==> config.mk <==
export PLATFORM = ihp-sg13g2
export DESIGN_NAME = light_phase_monitor
export DESIGN_NICKNAME = d
export VERILOG_FILES = /design/src/rtl/light_phase_monitor.sv
export SDC_FILE = /design/constraint.sdc
export NUM_CORES = 1
export LEC_CHECK = 0
export ABC_CLOCK_PERIOD_IN_PS = 3000
export BUFFER_PORTS_ARGS = -buffer_cell sg13g2_buf_2
export CORE_MARGIN = 22
export CORE_UTILIZATION = 25
export CTS_BUF_LIST = sg13g2_buf_4 sg13g2_buf_8 sg13g2_buf_16
export CTS_CLUSTER_SIZE = 4
export DETAILED_ROUTE_END_ITERATION = 6
export GPL_TIMING_DRIVEN = 0
export PLACE_DENSITY = 0.52
export SYNTH_ARGS = -nofsm -noshare
export SYNTH_HDL_FRONTEND = slang
export SYNTH_SLANG_ARGS = --single-unit
==> constraint.sdc <==
create_clock -name clk1 -period 3 [get_ports clk1]
set_clock_uncertainty 0.2 [all_clocks]
set_input_delay 0.3 -clock clk1 [delete_from_list [all_inputs] [get_ports clk1]]
set_output_delay 0.3 -clock clk1 [all_outputs]
set_load 0.005 [all_outputs]
==> src/rtl/light_phase_monitor.sv <==
// Passive checker for the traffic-light controller outputs: rebuilds the phase from
// the lamp lines, decodes the countdown digits and latches sticky protocol errors.
module light_phase_monitor #(
  parameter int T_G1 = 40,
  parameter int T_Y1 = 5,
  parameter int T_G2 = 30,
  parameter int T_Y2 = 5
) (
  input  logic       clk1,
  input  logic       rst,
  input  logic       LR1,
  input  logic       LG1,
  input  logic       LY1,
  input  logic       LR2,
  input  logic       LG2,
  input  logic       LY2,
  input  logic [6:0] HEX0,
  input  logic [6:0] HEX1,
  input  logic [6:0] HEX2,
  input  logic [6:0] HEX3,
  output logic [2:0] phase,
  output logic [6:0] disp01,
  output logic [6:0] disp23,
  output logic [6:0] dwell,
  output logic [7:0] cycles,
  output logic       err_lamp,
  output logic       err_seq,
  output logic       err_time,
  output logic       err_seg,
  output logic       err_count
);

  typedef enum logic [2:0] {
    ST_SYNC = 3'd0,
    ST_G1R2 = 3'd1,
    ST_Y1R2 = 3'd2,
    ST_R1G2 = 3'd3,
    ST_R1Y2 = 3'd4
  } state_t;

  localparam logic [6:0] BLANK = 7'd127;

  // Returns {bad, blank, digit}; an unknown pattern is flagged and also reads as blank.
  function automatic logic [5:0] seg_dec(input logic [6:0] s);
    case (s)
      7'b1000000: seg_dec = {2'b00, 4'd0};
      7'b1111001: seg_dec = {2'b00, 4'd1};
      7'b0100100: seg_dec = {2'b00, 4'd2};
      7'b0110000: seg_dec = {2'b00, 4'd3};
      7'b0011001: seg_dec = {2'b00, 4'd4};
      7'b0010010: seg_dec = {2'b00, 4'd5};
      7'b0000010: seg_dec = {2'b00, 4'd6};
      7'b1111000: seg_dec = {2'b00, 4'd7};
      7'b0000000: seg_dec = {2'b00, 4'd8};
      7'b0010000: seg_dec = {2'b00, 4'd9};
      7'b1111111: seg_dec = 6'b010000;
      default:    seg_dec = 6'b110000;
    endcase
  endfunction

  // Returns {seg_error, value}; value 127 means the pair is blank.
  function automatic logic [7:0] pair_dec(input logic [6:0] tens, input logic [6:0] units);
    logic [5:0] t;
    logic [5:0] u;
    logic [7:0] r;
    t = seg_dec(tens);
    u = seg_dec(units);
    r = {t[5] | u[5], BLANK};
    if (t[4] && u[4]) begin
      r[6:0] = BLANK;
    end else if (t[4]) begin
      r[6:0] = {3'b000, u[3:0]};
    end else if (u[4]) begin
      r[7] = 1'b1;
    end else begin
      r[6:0] = 7'(t[3:0]) * 7'd10 + 7'(u[3:0]);
    end
    return r;
  endfunction

  // A step is bad unless cur == prev - 1; prev == 0 can therefore never be followed.
  function automatic logic step_bad(input logic [6:0] prev, input logic [6:0] cur);
    return (prev != BLANK) && (cur != BLANK) && (({1'b0, cur} + 8'd1) != {1'b0, prev});
  endfunction

  function automatic state_t succ(input state_t s);
    case (s)
      ST_G1R2: succ = ST_Y1R2;
      ST_Y1R2: succ = ST_R1G2;
      ST_R1G2: succ = ST_R1Y2;
      default: succ = ST_G1R2;
    endcase
  endfunction

  function automatic logic [6:0] t_of(input state_t s);
    case (s)
      ST_G1R2: t_of = 7'(T_G1);
      ST_Y1R2: t_of = 7'(T_Y1);
      ST_R1G2: t_of = 7'(T_G2);
      default: t_of = 7'(T_Y2);
    endcase
  endfunction

  state_t     r_state;
  logic       r_timed;
  logic [6:0] r_dwell;
  logic [7:0] r_cycles;
  logic [6:0] r_disp01;
  logic [6:0] r_disp23;
  logic       r_err_lamp, r_err_seq, r_err_time, r_err_seg, r_err_count;

  state_t     w_state_next;
  state_t     w_samp;
  logic       w_legal, w_change;
  logic       w_timed_next;
  logic [6:0] w_dwell_next;
  logic [7:0] w_cycles_next;
  logic [7:0] w_p01, w_p23;
  logic       w_err_lamp_next, w_err_seq_next, w_err_time_next, w_err_seg_next, w_err_count_next;

  always_ff @(posedge clk1) begin
    if (rst) begin
      r_state     <= ST_SYNC;
      r_timed     <= 1'b0;
      r_dwell     <= 7'd0;
      r_cycles    <= 8'd0;
      r_disp01    <= BLANK;
      r_disp23    <= BLANK;
      r_err_lamp  <= 1'b0;
      r_err_seq   <= 1'b0;
      r_err_time  <= 1'b0;
      r_err_seg   <= 1'b0;
      r_err_count <= 1'b0;
    end else begin
      r_state     <= w_state_next;
      r_timed     <= w_timed_next;
      r_dwell     <= w_dwell_next;
      r_cycles    <= w_cycles_next;
      r_disp01    <= w_p01[6:0];
      r_disp23    <= w_p23[6:0];
      r_err_lamp  <= w_err_lamp_next;
      r_err_seq   <= w_err_seq_next;
      r_err_time  <= w_err_time_next;
      r_err_seg   <= w_err_seg_next;
      r_err_count <= w_err_count_next;
    end
  end

  always_comb begin
    w_legal = 1'b1;
    w_samp  = ST_SYNC;
    case ({LR1, LG1, LY1, LR2, LG2, LY2})
      6'b010100: w_samp = ST_G1R2;
      6'b001100: w_samp = ST_Y1R2;
      6'b100010: w_samp = ST_R1G2;
      6'b100001: w_samp = ST_R1Y2;
      default:   w_legal = 1'b0;
    endcase

    w_p01    = pair_dec(HEX1, HEX0);
    w_p23    = pair_dec(HEX3, HEX2);
    w_change = w_legal && (w_samp != r_state);

    w_state_next     = r_state;
    w_timed_next     = r_timed;
    w_dwell_next     = r_dwell;
    w_cycles_next    = r_cycles;
    w_err_lamp_next  = r_err_lamp | ~w_legal;
    w_err_seg_next   = r_err_seg | w_p01[7] | w_p23[7];
    w_err_seq_next   = r_err_seq;
    w_err_time_next  = r_err_time;
    // The previous pair is simply the registered display value.
    w_err_count_next = r_err_count |
                       (!w_change && (step_bad(r_disp01, w_p01[6:0]) || step_bad(r_disp23, w_p23[6:0])));

    if (w_change) begin
      w_state_next = w_samp;
      w_dwell_next = 7'd1;
      if (r_state != ST_SYNC) begin
        if (w_samp != succ(r_state)) w_err_seq_next = 1'b1;
        if (r_timed && (r_dwell != t_of(r_state))) w_err_time_next = 1'b1;
        w_timed_next = 1'b1;
        // A round only counts if nothing at all has gone wrong, including on this edge.
        if ((r_state == ST_R1Y2) && (w_samp == ST_G1R2) && r_timed && (r_cycles != 8'd255) &&
            !(w_err_lamp_next | w_err_seq_next | w_err_time_next | w_err_seg_next | w_err_count_next))
          w_cycles_next = r_cycles + 8'd1;
      end
    end else if ((r_state != ST_SYNC) && (r_dwell != 7'd127)) begin
      w_dwell_next = r_dwell + 7'd1;
    end
  end

  assign phase     = r_state;
  assign disp01    = r_disp01;
  assign disp23    = r_disp23;
  assign dwell     = r_dwell;
  assign cycles    = r_cycles;
  assign err_lamp  = r_err_lamp;
  assign err_seq   = r_err_seq;
  assign err_time  = r_err_time;
  assign err_seg   = r_err_seg;
  assign err_count = r_err_count;

endmodule
==> ihp-sg13g2_excerpts/config.mk <==
# From ihp-sg13g2/config.mk (excerpt)
# The design's config.mk overrides what is set with ?=.
export DONT_USE_CELLS += \
sg13g2_lgcp_1 \
sg13g2_sighold \
sg13g2_slgcp_1 \
sg13g2_dfrbp_2
export CORE_MARGIN ?= 17.5
export PLACE_DENSITY ?= 0.65
export MIN_ROUTING_LAYER    ?= Metal2
export MAX_ROUTING_LAYER    ?= Metal5
==> ihp-sg13g2_excerpts/tech.lef <==
# From ihp-sg13g2/lef/sg13g2_tech.lef (excerpt)
LAYER Metal2
  TYPE ROUTING ;
  DIRECTION VERTICAL ;
  PITCH 0.48 ;
  WIDTH 0.20 ;
END Metal2
LAYER Metal3
  TYPE ROUTING ;
  DIRECTION HORIZONTAL ;
  PITCH 0.42 ;
  WIDTH 0.20 ;
END Metal3
LAYER Metal4
  TYPE ROUTING ;
  DIRECTION VERTICAL ;
  PITCH 0.48 ;
  WIDTH 0.20 ;
END Metal4
LAYER Metal5
  TYPE ROUTING ;
  DIRECTION HORIZONTAL ;
  PITCH 0.42 ;
  WIDTH 0.20 ;
END Metal5
# From ihp-sg13g2/lef/sg13g2_stdcell.lef (excerpt)
SITE CoreSite
  CLASS CORE ;
  SIZE 0.48 BY 3.78 ;
END CoreSite
==> ihp-sg13g2_excerpts/setRC.tcl <==
# From ihp-sg13g2/setRC.tcl (excerpt)
# kohm/um and pF/um, for estimates until the routed wires are extracted.
set_layer_rc -layer Metal2 -resistance 2.53519E-03 -capacitance 1.69121E-04
set_layer_rc -layer Metal3 -resistance 1.54329E-03 -capacitance 1.82832E-04
set_layer_rc -layer Metal4 -resistance 6.31424E-04 -capacitance 1.66454E-04
set_layer_rc -layer Metal5 -resistance 6.84051E-04 -capacitance 8.57431E-05
set_wire_rc -signal -resistance 2.07259E-03 -capacitance 1.73072E-04
set_wire_rc -clock -resistance 2.48603E-03 -capacitance 1.44812E-04
==> ihp-sg13g2_excerpts/cells.lib <==
/* Excerpt of the cell library that the flow read, with its values unchanged. Cells: for some kinds
   of gate, the type with the most instances after synthesis of the first run. Some cells of the
   worst setup path after synthesis of the first run are included. Delay tables are given for some
   arcs of that path. Further tables are examples, with their first few index points only.
   Everything else is left out. */
/* ihp-sg13g2/lib/sg13g2_stdcell_typ_1p20V_25C.lib */
library (sg13g2_stdcell_typ_1p20V_25C) {
  delay_model : table_lookup;
  capacitive_load_unit (1,pf);
  leakage_power_unit : "1pW";
  time_unit : "1ns";
  voltage_unit : "1V";
  nom_temperature : 25;
  nom_voltage : 1.2;
  operating_conditions (sg13g2_stdcell_typ_1p20V_25C) {
    process : 1;
    temperature : 25;
    voltage : 1.2;
  }
  lu_table_template (TIMING_DELAY_7x7ds1) {
    variable_1 : input_net_transition;
    variable_2 : total_output_net_capacitance;
  }
  power_lut_template (passive_POWER_7x1ds1) {
    variable_1 : input_transition_time;
  }
  cell (sg13g2_a21oi_1) {
    area : 9.072;
    cell_leakage_power : 114.477;
    pin (Y) {
      direction : "output";
      function : "!((A1*A2)+B1)";
      timing () {
        related_pin : "A2";
        timing_sense : negative_unate;
        timing_type : combinational;
        cell_fall (TIMING_DELAY_7x7ds1) {
          index_1 ("0.0186, 0.0966, 0.174, 0.3294, 0.6408, 1.263, 2.5074");
          index_2 ("0.001, 0.0234, 0.039, 0.0648, 0.108, 0.18, 0.3");
          values ( \
            "0.0437264, 0.138243, 0.202253, 0.307777, 0.484323, 0.777835, 1.26719", \
            "0.0725252, 0.175583, 0.240124, 0.345771, 0.522307, 0.816419, 1.30523", \
            "0.0914559, 0.207923, 0.275062, 0.381905, 0.558629, 0.85247, 1.34211", \
            "0.117786, 0.261257, 0.336195, 0.449849, 0.629933, 0.924408, 1.41415", \
            "0.153592, 0.344823, 0.436272, 0.566693, 0.762833, 1.06775, 1.55973", \
            "0.200996, 0.46861, 0.587389, 0.752247, 0.983912, 1.32493, 1.84301", \
            "0.265774, 0.637842, 0.805929, 1.027, 1.32473, 1.73945, 2.33171" \
          );
        }
      }
    }
    pin (A1) {
      direction : "input";
      capacitance : 0.00301392;
    }
    pin (A2) {
      direction : "input";
      capacitance : 0.00304949;
    }
    pin (B1) {
      direction : "input";
      capacitance : 0.00287829;
    }
  }
  cell (sg13g2_dfrbpq_1) {
    area : 48.9888;
    cell_leakage_power : 510.516;
    pin (Q) {
      direction : "output";
      function : "IQ";
    }
    pin (CLK) {
      direction : "input";
      capacitance : 0.00276968;
      internal_power () {
        rise_power (passive_POWER_7x1ds1) {
          index_1 ("0.0186, 0.0966");
          values ( \
            "0.0110468, 0.0106605" \
          );
        }
      }
    }
    pin (D) {
      direction : "input";
      capacitance : 0.00141962;
    }
    pin (RESET_B) {
      direction : "input";
      capacitance : 0.00508666;
    }
    ff (IQ,IQN) {
      clear : "RESET_B'";
      clocked_on : "CLK";
      next_state : "D";
    }
  }
  cell (sg13g2_nand2_1) {
    area : 7.2576;
    cell_leakage_power : 81.2456;
    pin (Y) {
      direction : "output";
      function : "!(A*B)";
    }
    pin (A) {
      direction : "input";
      capacitance : 0.00288593;
    }
    pin (B) {
      direction : "input";
      capacitance : 0.00297812;
    }
  }
  cell (sg13g2_nor2_1) {
    area : 7.2576;
    cell_leakage_power : 82.9235;
    pin (Y) {
      direction : "output";
      function : "!(A+B)";
    }
    pin (A) {
      direction : "input";
      capacitance : 0.00304068;
    }
    pin (B) {
      direction : "input";
      capacitance : 0.00291906;
    }
  }
  cell (sg13g2_or4_1) {
    area : 14.5152;
    pin (X) {
      direction : "output";
      function : "(A+B+C+D)";
      timing () {
        related_pin : "D";
        timing_sense : positive_unate;
        timing_type : combinational;
        cell_fall (TIMING_DELAY_7x7ds1) {
          index_1 ("0.0186, 0.0966, 0.174, 0.3294, 0.6408, 1.263, 2.5074");
          index_2 ("0.001, 0.0234, 0.039, 0.0648, 0.108, 0.18, 0.3");
          values ( \
            "0.140717, 0.227439, 0.269335, 0.331066, 0.429531, 0.590212, 0.856676", \
            "0.166576, 0.253652, 0.295168, 0.357419, 0.455544, 0.61642, 0.883114", \
            "0.190548, 0.278023, 0.319844, 0.382225, 0.48088, 0.641735, 0.908405", \
            "0.228767, 0.317814, 0.359922, 0.422907, 0.522306, 0.683671, 0.950641", \
            "0.28448, 0.377771, 0.420189, 0.482628, 0.582711, 0.744735, 1.0125", \
            "0.356484, 0.462667, 0.506908, 0.571073, 0.669032, 0.830473, 1.09893", \
            "0.458188, 0.582065, 0.629707, 0.696459, 0.79715, 0.960207, 1.22607" \
          );
        }
      }
    }
    pin (A) {
      direction : "input";
      capacitance : 0.00258785;
    }
    pin (B) {
      direction : "input";
      capacitance : 0.00249715;
    }
    pin (C) {
      direction : "input";
      capacitance : 0.00246439;
    }
    pin (D) {
      direction : "input";
      capacitance : 0.00238229;
    }
  }
}
# == Use of the excerpt's cells after synthesis of the first run ==
# synth_cells_by_type
lib_cell,count,total_area_um2
nor2_1,66,479.0
nand2_1,51,370.1
a21oi_1,41,372.0
dfrbpq_1,38,1861.6
or4_1,3,43.5
types not in the excerpt (33),393,4327.0
total,592,7453.3

# == Slew, load and delay along the worst setup path after synthesis of the first run ==
# No wires, ideal clock.
# synth_launch
kind,input -> register
input_arrival_ns,0.3000
# synth_arcs
lib_cell,arc,edges,input_slew_ns,fanout,load_cap_pF,cell_delay_ns,out_arrival_ns
buf_2,A -> X,fall -> fall,0.0000,6,0.0174,0.0742,0.3742
buf_4,A -> X,fall -> fall,0.0389,10,0.0273,0.0905,0.4647
or4_1,A -> X,fall -> fall,0.0361,1,0.0027,0.1989,0.6636
a21o_1,A1 -> X,fall -> fall,0.0412,3,0.0117,0.1312,0.7948
a221oi_1,A2 -> Y,fall -> rise,0.0528,3,0.0090,0.2034,0.9983
nor3_1,C -> Y,rise -> fall,0.1809,1,0.0030,0.0688,1.0671
a221oi_1,A2 -> Y,fall -> rise,0.0480,3,0.0090,0.2019,1.2690
a21o_1,A2 -> X,rise -> rise,0.1834,2,0.0062,0.1612,1.4302
nand3_1,B -> Y,rise -> fall,0.0433,1,0.0030,0.0738,1.5040
a221oi_1,A1 -> Y,fall -> rise,0.0569,1,0.0031,0.1396,1.6436
a21oi_1,A2 -> Y,rise -> fall,0.1092,1,0.0023,0.0816,1.7252
or4_1,D -> X,fall -> fall,0.0443,1,0.0014,0.1509,1.8761
# synth_path_end
arrival_time_ns,1.8761
t_required_ns,2.6761
setup_slack_ns,0.8000

==> results of run 1 <==
[how the worst max path moves through the flow]
| stage | to | slack (ns) |
|---|---|---|
| 2_1_floorplan | err_count | 0.80 |
| 3_3_place_gp | cycles[4] | 0.45 |
| 3_5_place_dp | err_count | 0.34 |
| 4_1_cts | err_count | 0.52 |
| 5_1_grt | err_count | 0.34 |
| 6_report | err_count | 0.51 |
[cells by family (layout without fill, tap and decap cells)]
logic type | Yosys count | count (layout) | share of synthesized area, %
simple gates | 321 | 321 | 40.12
mux | 9 | 9 | 2.191
compound gates | 111 | 111 | 15.48
flops | 38 | 38 | 24.98
buf+inv | 75 | 156 | 9.932
xor+xnor | 37 | 37 | 7.206
other cells | 1 | 38 | 0.09737
[area by class of cell]
type                            instances  area [um^2]
Inverter                               36        196.0
Tie cell                               38        275.8
Buffer                                 39        544.3
Clock buffer                            9        212.3
Sequential cell                        38         1862
Multi-Input combinational cell        478         4844
Clock inverter                          2        10.89
Timing Repair Buffer                   70        602.4
Fill cell                            2085        20760
[report_power, final]
part           internal [mW]  switching (mW)
registers              0.674         0.00853
logic                 0.0869           0.107
clock network          0.222           0.138
total                  0.983           0.254
[cells in the final DEF, fill, tap and decap left out, types with 2 or more instances in the layout]
master and n:
sg13g2_a21oi_2 2, sg13g2_or4_2 2, sg13g2_buf_2 66, sg13g2_nor2b_1 16
sg13g2_xor2_1 5, sg13g2_a221oi_1 11, sg13g2_and3_1 7, sg13g2_buf_16 3
sg13g2_nor4_2 2, sg13g2_and4_1 5, sg13g2_or2_2 2, sg13g2_nand2b_2 2
sg13g2_nor2_1 66, sg13g2_nor3_1 28, sg13g2_or2_1 14, sg13g2_inv_1 38
sg13g2_nand2_1 51, sg13g2_nand2b_1 16, sg13g2_dfrbpq_1 38, sg13g2_nand3b_1 8
sg13g2_tiehi 38, sg13g2_nand4_1 22, sg13g2_or3_1 3, sg13g2_and2_1 14
sg13g2_xnor2_1 32, sg13g2_o21ai_1 32, sg13g2_buf_1 32, sg13g2_a22oi_1 8
sg13g2_nor4_1 19, sg13g2_nor3_2 7, sg13g2_a21o_1 17, sg13g2_or4_1 3
sg13g2_mux2_1 9, sg13g2_nand3_1 33, sg13g2_buf_8 16, sg13g2_a21oi_1 41
[metal layers]
metal   vias to the layer above  wire length, um  GRT usage (%)  share of wire [%]
Metal3                       83             6844          7.096                 40
Metal5                        -                0              0                  0
Metal1                     2291                -              -                  -
Metal4                        0              452         0.1310                2.7
Metal2                     1827             9671          12.56                 57
[worst register-to-register path: cells and delay by family, from the launching register on]
family,cells,stage delay [ns]
XOR/XNOR,1,0.12
AO/OA/AOI/OAI,2,0.19
flip-flops,1,0.18
buffers and inverters,3,0.43
AND/OR/NAND/NOR,7,0.84
[stage by stage]
| stage | area [um^2] | utilization, % | power (mW) | hold slack [ns] |
|---|---|---|---|---|
| floorplan | 7722 | - | 0.8252 | 0.07922 |
| global placement | 8194 | 27.95 | 0.8788 | 0.09102 |
| detailed placement | 8324 | 28.40 | 0.8830 | 0.09969 |
| CTS | 8548 | 29.16 | 1.255 | 0.1071 |
| global route | 8548 | 29.16 | 1.299 | 0.1227 |
| finish | 8548 | 29.16 | 1.238 | 0.1007 |
[registers in the layout, summed over array words and instances, names as in the netlist]
signal / cells
phase: 3
disp23: 7
cycles: 8
disp01: 7
err_lamp: 1
err_count: 1
err_seg: 1
dwell: 7
r_timed: 1
err_time: 1
err_seq: 1
==> metrics, run 1 <==
outcome completed; Worst Setup End Kind register; slew margin rel. between 80% and 90%; CP Launch Point HEX3[6]; mean instance size in the synthesized netlist 12.59 um^2; DRC errors left 0; number of different library cells in the post-synthesis netlist 38; Gates resized, CTS repair 0; WS Path Type in2reg; Post-Synthesis Cells roughly 590; required time of the critical path 2.85 ns; sequential area share after synthesis 24.98%; register-to-register setup slack 0.94 ns; total of max-cap violations 0; clock root buffer sg13g2_buf_8; Setup Buffers After CTS 0; final period utilization between 80 and 90%; most common cell in the synthesized netlist sg13g2_nor2_1; buffer levels on the longest clock path 2; effective utilization at floorplan about a quarter; depth of the most critical reg-to-reg path 13; Cells after DPL between 600 and 700; first-pass iteration count of the detailed router 4; worst-skew pair later-pin latency around 0.17 ns; power density over the cells 144.8 mW/mm^2; non-filler instance count after layout 710; cts bufs inserted 9; fmax about 400 MHz; total negative slack for setup checks 0 ns; DP HPWL approximately 14000 um; Buffers & Inverters on Critical Path 4; H-tree depth 3; area share of the largest cell type after synthesis ~25%; via count of the first global-routing pass between 4000 and 5000; FP Rows 45; Post-layout nets between 700 and 800; ratio of cells with drive above 1 in the final layout roughly 15%; number of violations reported at the end of detailed-routing iteration 0 281; hold-critical path depth 2; horizontal extent of the die about 220 um; worst-case vdd ir drop between 3 and 4 mV; unrepaired setup endpoints after global routing false; Clock Sink Count 38; clock-pin transition on the worst setup and hold timing paths 0.03 ns; yosys synthesis warning count 1; Crit Reg-Reg Endpoint cycles[2]; total number of cells along the worst setup path 15; cell taking the most area after synthesis sg13g2_dfrbpq_1; CTS Hold Buffers Added 0; CP max-delay cell sg13g2_a221oi_1; number of antenna repair diodes 0; sum of routed wire length over all layers roughly 17000 um; transition time of the tightest slew-check pin 0.4598 ns; cell family contributing the most delay on the critical path compound AO/OA/AOI/OAI gates; top cells by count, synth sg13g2_nor2_1, sg13g2_nand2_1, sg13g2_a21oi_1; Final Hold Vio Count 0; I/O Pins 73; Crit path largest cell delay between 0.2 and 0.3 ns; setup ws final between 0.5 and 0.6 ns; wire length per cell 23.90 um; Setup crit start kind input port; final slew viol count 0; Pleak 1315 nW; Min-Delay Startpoint err_time; prevailing post-synth register cell sg13g2_dfrbpq_1; clock tree from TritonCTS done; placeable core area between 0.02 and 0.03 mm^2; RePlAce Congestion just under 0.5; worst slack after detailed placement between 0.3 and 0.4 ns; final setup vio count 0; inserted tap cell count 0; critical path peak fanout 8; synth-to-layout area growth 14.68%; hold endpoint err_time; pins over their fanout limit 0; series of cell instances along the critical path buf_16, buf_1, a21o_1, nor4_2, or2_1, buf_8, buf_1, a221oi_1, xnor2_1, a21oi_1, nor3_2, a221oi_1, nor4_1, a21oi_1, or4_1; antenna viol nets, final 0; final critical delay including setup and external delays around 2.5 ns; hold crit path type reg2reg; data arrival at the endpoint of the critical path roughly 2.4 ns; reg2reg start phase[0]; largest net degree at the start of global routing 9; height of the die roughly 220 um; routed vias/inst approximately 5.9; routed via count 4201; Die Outline Area 0.04694 mm^2; number of flip-flops and latches in the synthesized netlist 38; GRT Resource Usage Total under 10%; cell types occupying the most area after synthesis sg13g2_dfrbpq_1, sg13g2_nor2_1, sg13g2_xnor2_1, sg13g2_a21oi_1, sg13g2_nand2_1; total global routing overflow 0; I/O Buffers 52; netlist area before placement ~0.0075 mm^2; initial antenna violation count 0; global-route wire length before repair between 20000 and 30000 um
Power figures use the tool's default switching activity.
==> inputs of run 2 (changes only) <==
--- a/config.mk
+++ b/config.mk
@@ -5,7 +5,7 @@
 export SDC_FILE = /design/constraint.sdc
 export NUM_CORES = 1
 export LEC_CHECK = 0
-export ABC_CLOCK_PERIOD_IN_PS = 3000
+export ABC_CLOCK_PERIOD_IN_PS = 2400
 export BUFFER_PORTS_ARGS = -buffer_cell sg13g2_buf_2
 export CORE_MARGIN = 22
 export CORE_UTILIZATION = 25
==> constraint.sdc (replaced) <==
create_clock -name clk1 -period 2.4 [get_ports clk1]
set_clock_uncertainty 0.2 [all_clocks]
set_input_delay 0.24 -clock clk1 [delete_from_list [all_inputs] [get_ports clk1]]
set_output_delay 0.24 -clock clk1 [all_outputs]
set_load 0.005 [all_outputs]
==> run 2 against run 1 <==
Effect of this change: setup slack lost 0.40 ns; combinational power rose by 31%; flip-flop and latch count is the same; critical endpoint unchanged; largest cell class unchanged; highest routed layer unchanged.
==> metrics, run 2 (synthesized netlist as in run 1, its figures left out) <==
outcome completed; total global routing overflow 0 (unchanged); fraction of power consumed by combinational cells 16.3% (+0.6 points); Setup crit start kind input port; fmax roughly 440 MHz; global-route wire length before repair 26650 um (about the same); clock-pin transition on the worst setup and hold timing paths 0.03 ns (about the same); final period utilization 95.76%; Pleak 1299 nW (-1.2%); number of antenna repair diodes 0 (unchanged); data arrival at the endpoint of the critical path 2.15 ns (-0.20 ns); GRT Resource Usage Total 4.787% (unchanged); I/O Pins 73 (unchanged); inserted tap cell count 0 (unchanged); Worst Setup End Kind register; Min-Delay Startpoint err_time; initial antenna violation count 0 (unchanged); synth-to-layout area growth 18.55%; H-tree depth 3 (unchanged); Flop pwr share 54.7% (-0.4 points); WS Path Type in2reg; effective utilization at floorplan 25.43% (unchanged); Post-layout nets 770 (+3.2%); transition time of the tightest slew-check pin 0.4603 ns (+0.0004385 ns); antenna viol nets, final 0 (unchanged); routed via count 4331 (+3.1%); total of max-cap violations 0 (unchanged); internal power component 1.235 mW (+26%); slew margin rel. 81.64% (about the same); final setup vio count 0 (unchanged); I/O Buffers 52 (unchanged); required time of the critical path 2.25 ns (-0.60 ns); CP Launch Point HEX1[4]; DRC errors left 0 (unchanged); clock tree from TritonCTS done; routed vias/inst 5.901 (-0.28%); final critical delay including setup and external delays 2.298 ns; part of the power in the clock network 29.0% (-0.2 points); horizontal extent of the die 216.7 um (unchanged); FP Rows 45 (unchanged); worst-case vdd ir drop 4.837 mV (+25%); worst-skew pair later-pin latency 0.17 ns (about the same); ratio of cells with drive above 1 in the final layout 17.30% (+2.7 points); Die Outline Area 0.04694 mm^2 (unchanged); DP HPWL 13970 um (unchanged); total net switching power 0.3218 mW (+27%); wire length per cell 23.60 um (-1.2%); Clock Sink Count 38 (unchanged); reg2reg start phase[0]; final slew viol count 0 (unchanged); height of the die 216.7 um (unchanged); RePlAce Congestion 0.4953 (unchanged); total negative slack for setup checks 0 ns (unchanged); power density over the cells 176.4 mW/mm^2 (+22%); pins over their fanout limit 0 (unchanged); via count of the first global-routing pass 4286 (+0.047%); combined area of the multi-input logic cells 0.004908 mm^2 (+1.3%); worst hold-check slack 0.1001 ns (-0.0005420 ns); sum of routed wire length over all layers 17330 um (+2.1%); fraction of power spent switching nets 20.65% (+0.13 points); buffer levels on the longest clock path 2 (unchanged); register area 0.001862 mm^2 (unchanged); first-pass iteration count of the detailed router 4 (unchanged); largest net degree at the start of global routing 9 (unchanged); top library cells by usage in the layout, fill and taps aside sg13g2_buf_2, sg13g2_nor2_1, sg13g2_nand2_1, sg13g2_buf_1; Final Hold Vio Count 0 (unchanged); leading cell type in the layout, fill and taps excluded sg13g2_buf_2; clock root buffer sg13g2_buf_8; number of fill cells in the layout 2072 (-0.62%); cts bufs inserted 9 (unchanged); max reg flops 8 (unchanged); number of violations reported at the end of detailed-routing iteration 0 239 (-15%); placeable core area 0.02931 mm^2 (unchanged); critical path peak fanout 8 (unchanged); hold crit path type reg2reg
## run 2: critical path: stages
cell and delay, ns:
sg13g2_buf_2 0.06, sg13g2_buf_2 0.08, sg13g2_buf_2 0.12, sg13g2_nor2b_1 0.10
sg13g2_and2_1 0.09, sg13g2_a21o_1 0.14, sg13g2_nor4_2 0.21, sg13g2_nor3_2 0.11
sg13g2_a221oi_1 0.26, sg13g2_a21o_1 0.18, sg13g2_nand3_1 0.08, sg13g2_a221oi_1 0.20
sg13g2_a21oi_2 0.10, sg13g2_or4_1 0.16
## run 2: cell type report
| type | count | share of cell area [%] |
|---|---|---|
| clock inverter | 2 | 0.1232 |
| timing repair buffer | 94 | 9.343 |
| buffer | 39 | 6.181 |
| multi-input combinational | 478 | 55.54 |
| inverter | 36 | 2.218 |
| sequential | 38 | 21.07 |
| clock buffer | 9 | 2.402 |
| tie | 38 | 3.121 |
## run 2: worst paths after layout
check,to,slack (ns),depth (start not counted)
worst max-delay path,err_count,0.10,14
worst min-delay path,err_time,0.10,2
worst max register to register,cycles[2],0.35,13
worst min register to register,err_time,0.10,2
## run 2: repair_timing
| item | in CTS | in global routing |
|---|---|---|
| pin swaps | 1 | 20 |
| endpoints found under the setup margin | 1 | 9 |
| setup buffers | 1 | 23 |
| hold buffers | 0 | 0 |
| gates resized for setup | 1 | 20 |
## run 2: through the flow
| step | utilization, % | setup WS [ns] | total power, mW | area (um^2) | cells |
|---|---|---|---|---|---|
| after CTS | 29.22 | 0.006614 | 1.569 | 8566 | 711 |
| after floorplan | - | 0.2600 | 1.031 | 7722 | 629 |
| after global placement | 27.95 | -0.09428 | 1.098 | 8194 | 681 |
| final | 30.15 | 0.1019 | 1.558 | 8836 | 734 |
| after global routing | 30.15 | -0.03051 | 1.634 | 8836 | 734 |
| after detailed placement | 28.40 | -0.2022 | 1.104 | 8324 | 699 |
## run 2: power by group through the flow
stage	clock network, mW	logic [mW]	registers (mW)
after floorplan	0	0.176	0.856
after global placement	0	0.238	0.860
after detailed placement	0	0.243	0.860
after CTS	0.471	0.245	0.853
after global routing	0.499	0.281	0.854
final	0.452	0.254	0.853
## run 2: layer usage
layer / up-vias / global-route usage [%] / wire length [um] / part of all wire, %
Metal5: - / 0 / 0 / 0
Metal4: 0 / 0.1310 / 396 / 2.3
Metal3: 73 / 7.103 / 6957 / 40
Metal2: 1919 / 12.55 / 9972 / 58
Metal1: 2339 / - / - / -
==> inputs of run 3 (changes only) <==
--- a/config.mk
+++ b/config.mk
@@ -5,7 +5,7 @@
 export SDC_FILE = /design/constraint.sdc
 export NUM_CORES = 1
 export LEC_CHECK = 0
-export ABC_CLOCK_PERIOD_IN_PS = 2400
+export ABC_CLOCK_PERIOD_IN_PS = 2200
 export BUFFER_PORTS_ARGS = -buffer_cell sg13g2_buf_2
 export CORE_MARGIN = 22
 export CORE_UTILIZATION = 25
==> constraint.sdc (replaced) <==
create_clock -name clk1 -period 2.2 [get_ports clk1]
set_clock_uncertainty 0.2 [all_clocks]
set_input_delay 0.22 -clock clk1 [delete_from_list [all_inputs] [get_ports clk1]]
set_output_delay 0.22 -clock clk1 [all_outputs]
set_load 0.005 [all_outputs]
==> run 3 against run 2 <==
Effect of this change: via count increased by 4.4%; worst hold slack improved by 0.00053 ns; critical path depth increased by 1; power increased by 11%; largest power group unchanged.
==> metrics, run 3 (synthesized netlist as in run 1, its figures left out) <==
internal power component 1.374 mW (+11%); routed via count 4520 (+4.4%); length of routed wiring on Metal2 10480 um (+5.1%); via count of the first global-routing pass 4394 (+2.5%); total of max-cap violations 0 (unchanged); buffer levels on the longest clock path 2 (unchanged); inserted tap cell count 0 (unchanged); worst-case vdd ir drop 5.278 mV (+9.1%); Final Hold Vio Count 0 (unchanged); largest net degree at the start of global routing 9 (unchanged); Crit path largest cell delay 0.19 ns (-0.07 ns); clock tree from TritonCTS done; pins over their fanout limit 0 (unchanged); outcome completed; effective utilization at floorplan 25.43% (unchanged); first-pass iteration count of the detailed router 4 (unchanged); antenna viol nets, final 0 (unchanged); synth-to-layout area growth 26.92%; horizontal extent of the die 216.7 um (unchanged); Setup crit start kind input port; initial antenna violation count 0 (unchanged); placeable core area 0.02931 mm^2 (unchanged); series of cell instances along the critical path buf_2, buf_4, nor2_1, nand3b_1, o21ai_1, buf_2, a21oi_2, or3_1, buf_1, a22oi_1, a21o_1, nand3_1, a221oi_1, a21oi_2, or4_1; data arrival at the endpoint of the critical path 2.01 ns (-0.14 ns); CP max-delay cell sg13g2_a221oi_1; wire length per cell 22.90 um (-3.0%); final critical delay including setup and external delays approximately 2.2 ns; ratio of cells with drive above 1 in the final layout 18.83% (+1.5 points); clock-pin transition on the worst setup and hold timing paths 0.03 ns (about the same); Die Outline Area 0.04694 mm^2 (unchanged); Pleak 1270 nW (-2.3%); number of fill cells in the layout 2052 (-0.97%); WS Path Type in2reg; transition time of the tightest slew-check pin 0.4641 ns (+0.003805 ns); leading cell type in the layout, fill and taps excluded sg13g2_buf_1; part of the power in the clock network 28.4% (-0.6 points); unrepaired setup endpoints after global routing true; CTS Hold Buffers Added 0 (unchanged); GRT Resource Usage Total 4.865% (+0.078 points); fmax around 460 MHz; clock root buffer sg13g2_buf_8; final setup vio count 0 (unchanged); final period utilization a little over nine tenths; fraction of power spent switching nets 20.77% (+0.12 points); number of antenna repair diodes 0 (unchanged); I/O Buffers 52 (unchanged); hold crit path type reg2reg; slew margin rel. 81.49% (-0.15 points); worst hold-check slack 0.1007 ns (+0.0005330 ns); final slew viol count 0 (unchanged); fraction of power consumed by combinational cells 18.0% (+1.7 points); cell family contributing the most delay on the critical path compound AO/OA/AOI/OAI gates; I/O Pins 73 (unchanged); Clock Sink Count 38 (unchanged); global-route wire length before repair 27160 um (+1.9%); height of the die 216.7 um (unchanged); number of violations reported at the end of detailed-routing iteration 0 348 (+46%); non-filler instance count after layout 786 (+7.1%); DP HPWL 13970 um (unchanged); critical path peak fanout 8 (unchanged); routed vias/inst 5.751 (-2.5%); top library cells by usage in the layout, fill and taps aside sg13g2_buf_1, sg13g2_buf_2, sg13g2_nor2_1, sg13g2_nand2_1; Post-layout nets 822 (+6.8%); total net switching power 0.3605 mW (+12%); worst-skew pair later-pin latency 0.17 ns (about the same); Flop pwr share 53.6% (-1.1 points); length of routed Metal3 wiring 7038 um (+1.2%); max reg flops 8 (unchanged); Cells after DPL 699 (unchanged); cts bufs inserted 9 (unchanged); power density over the cells 183.5 mW/mm^2 (+4.0%); Buffers & Inverters on Critical Path 4 (+1); sum of routed wire length over all layers 18000 um (+3.9%); DRC errors left 0 (unchanged); Worst Setup End Kind register; required time of the critical path 2.05 ns (-0.20 ns); H-tree depth 3 (unchanged); Routed Metal4 length 482 um (+22%); total global routing overflow 0 (unchanged); FP Rows 45 (unchanged); RePlAce Congestion 0.4953 (unchanged)
[run 3: cell count changes in the layout (fill, tap and decap cells not counted), moves of 3 or more]
cell            delta
sg13g2_buf_1      +45
sg13g2_buf_8       +9
sg13g2_buf_2       -4
sg13g2_nor2_1      -3
sg13g2_nor2_2      +3
sg13g2_nor2b_1     -3
sg13g2_nor2b_2     +3
sg13g2_nor3_1      -3
sg13g2_nor3_2      +3
[run 3: tightest hold or removal path, stage by stage, from the launching register on]
cell and delay [ns]:
sg13g2_dfrbpq_1 0.18, sg13g2_a21oi_1 0.05, sg13g2_nor2_1 0.03
[run 3: power by group through the flow]
stage	Clock [mW]	Combinational [mW]	Sequential (mW)
global placement	0	0.260	0.938
CTS	0.514	0.275	0.931
floorplan	0	0.191	0.934
detailed placement	0	0.265	0.939
global route	0.544	0.343	0.932
finish	0.492	0.313	0.930
[run 3: final cells by class]
cell class	instances	area, um^2	area share [%]
Clock buffer	9	212.3	2.244
Buffer	38	586.1	6.195
Sequential cell	38	1862	19.68
Timing Repair Buffer	147	1348	14.25
Tie cell	38	275.8	2.915
Clock inverter	2	10.89	0.1151
Inverter	36	196.0	2.071
Multi-Input combinational cell	478	4970	52.53
[run 3: path summary, 6_finish.rpt]
kind,from,endpoint,slack [ns],cells past startpoint
setup reg to reg,phase[1],cycles[2],0.23,13
hold reg to reg,err_time,err_time,0.10,2
setup / recovery,HEX0[1],err_count,0.04,15
hold / removal,err_time,err_time,0.10,2
[run 3: repair_timing]
| item | in CTS | in global routing |
|---|---|---|
| pin swaps | 21 | 38 |
| cloned | 0 | 0 |
| setup buffers | 24 | 53 |
| endpoints found under the setup margin | 9 | 9 |
| gates resized for setup | 13 | 50 |
[run 3: through the flow]
| step | total power, mW | util [%] | setup slack, ns | cell area, um^2 | TNS (ns) |
|---|---|---|---|---|---|
| 2_1_floorplan | 1.125 | - | 0.07998 | 7722 | 0 |
| 3_3_place_gp | 1.198 | 27.95 | -0.2743 | 8194 | -2.018 |
| 3_5_place_dp | 1.204 | 28.40 | -0.3822 | 8324 | -2.797 |
| 4_1_cts | 1.720 | 30.00 | 0.0001905 | 8793 | 0 |
| 5_1_grt | 1.820 | 32.27 | -0.1000 | 9460 | -0.1783 |
| 6_report | 1.736 | 32.27 | 0.04112 | 9460 | 0 |
[run 3: per-layer routing]
metal	part of all wire [%]	GRT usage (%)	vias up
Metal5	0.033	0	-
Metal4	2.7	0.1310	3
Metal1	-	-	2443
Metal2	58	12.81	1980
Metal3	39	7.183	94
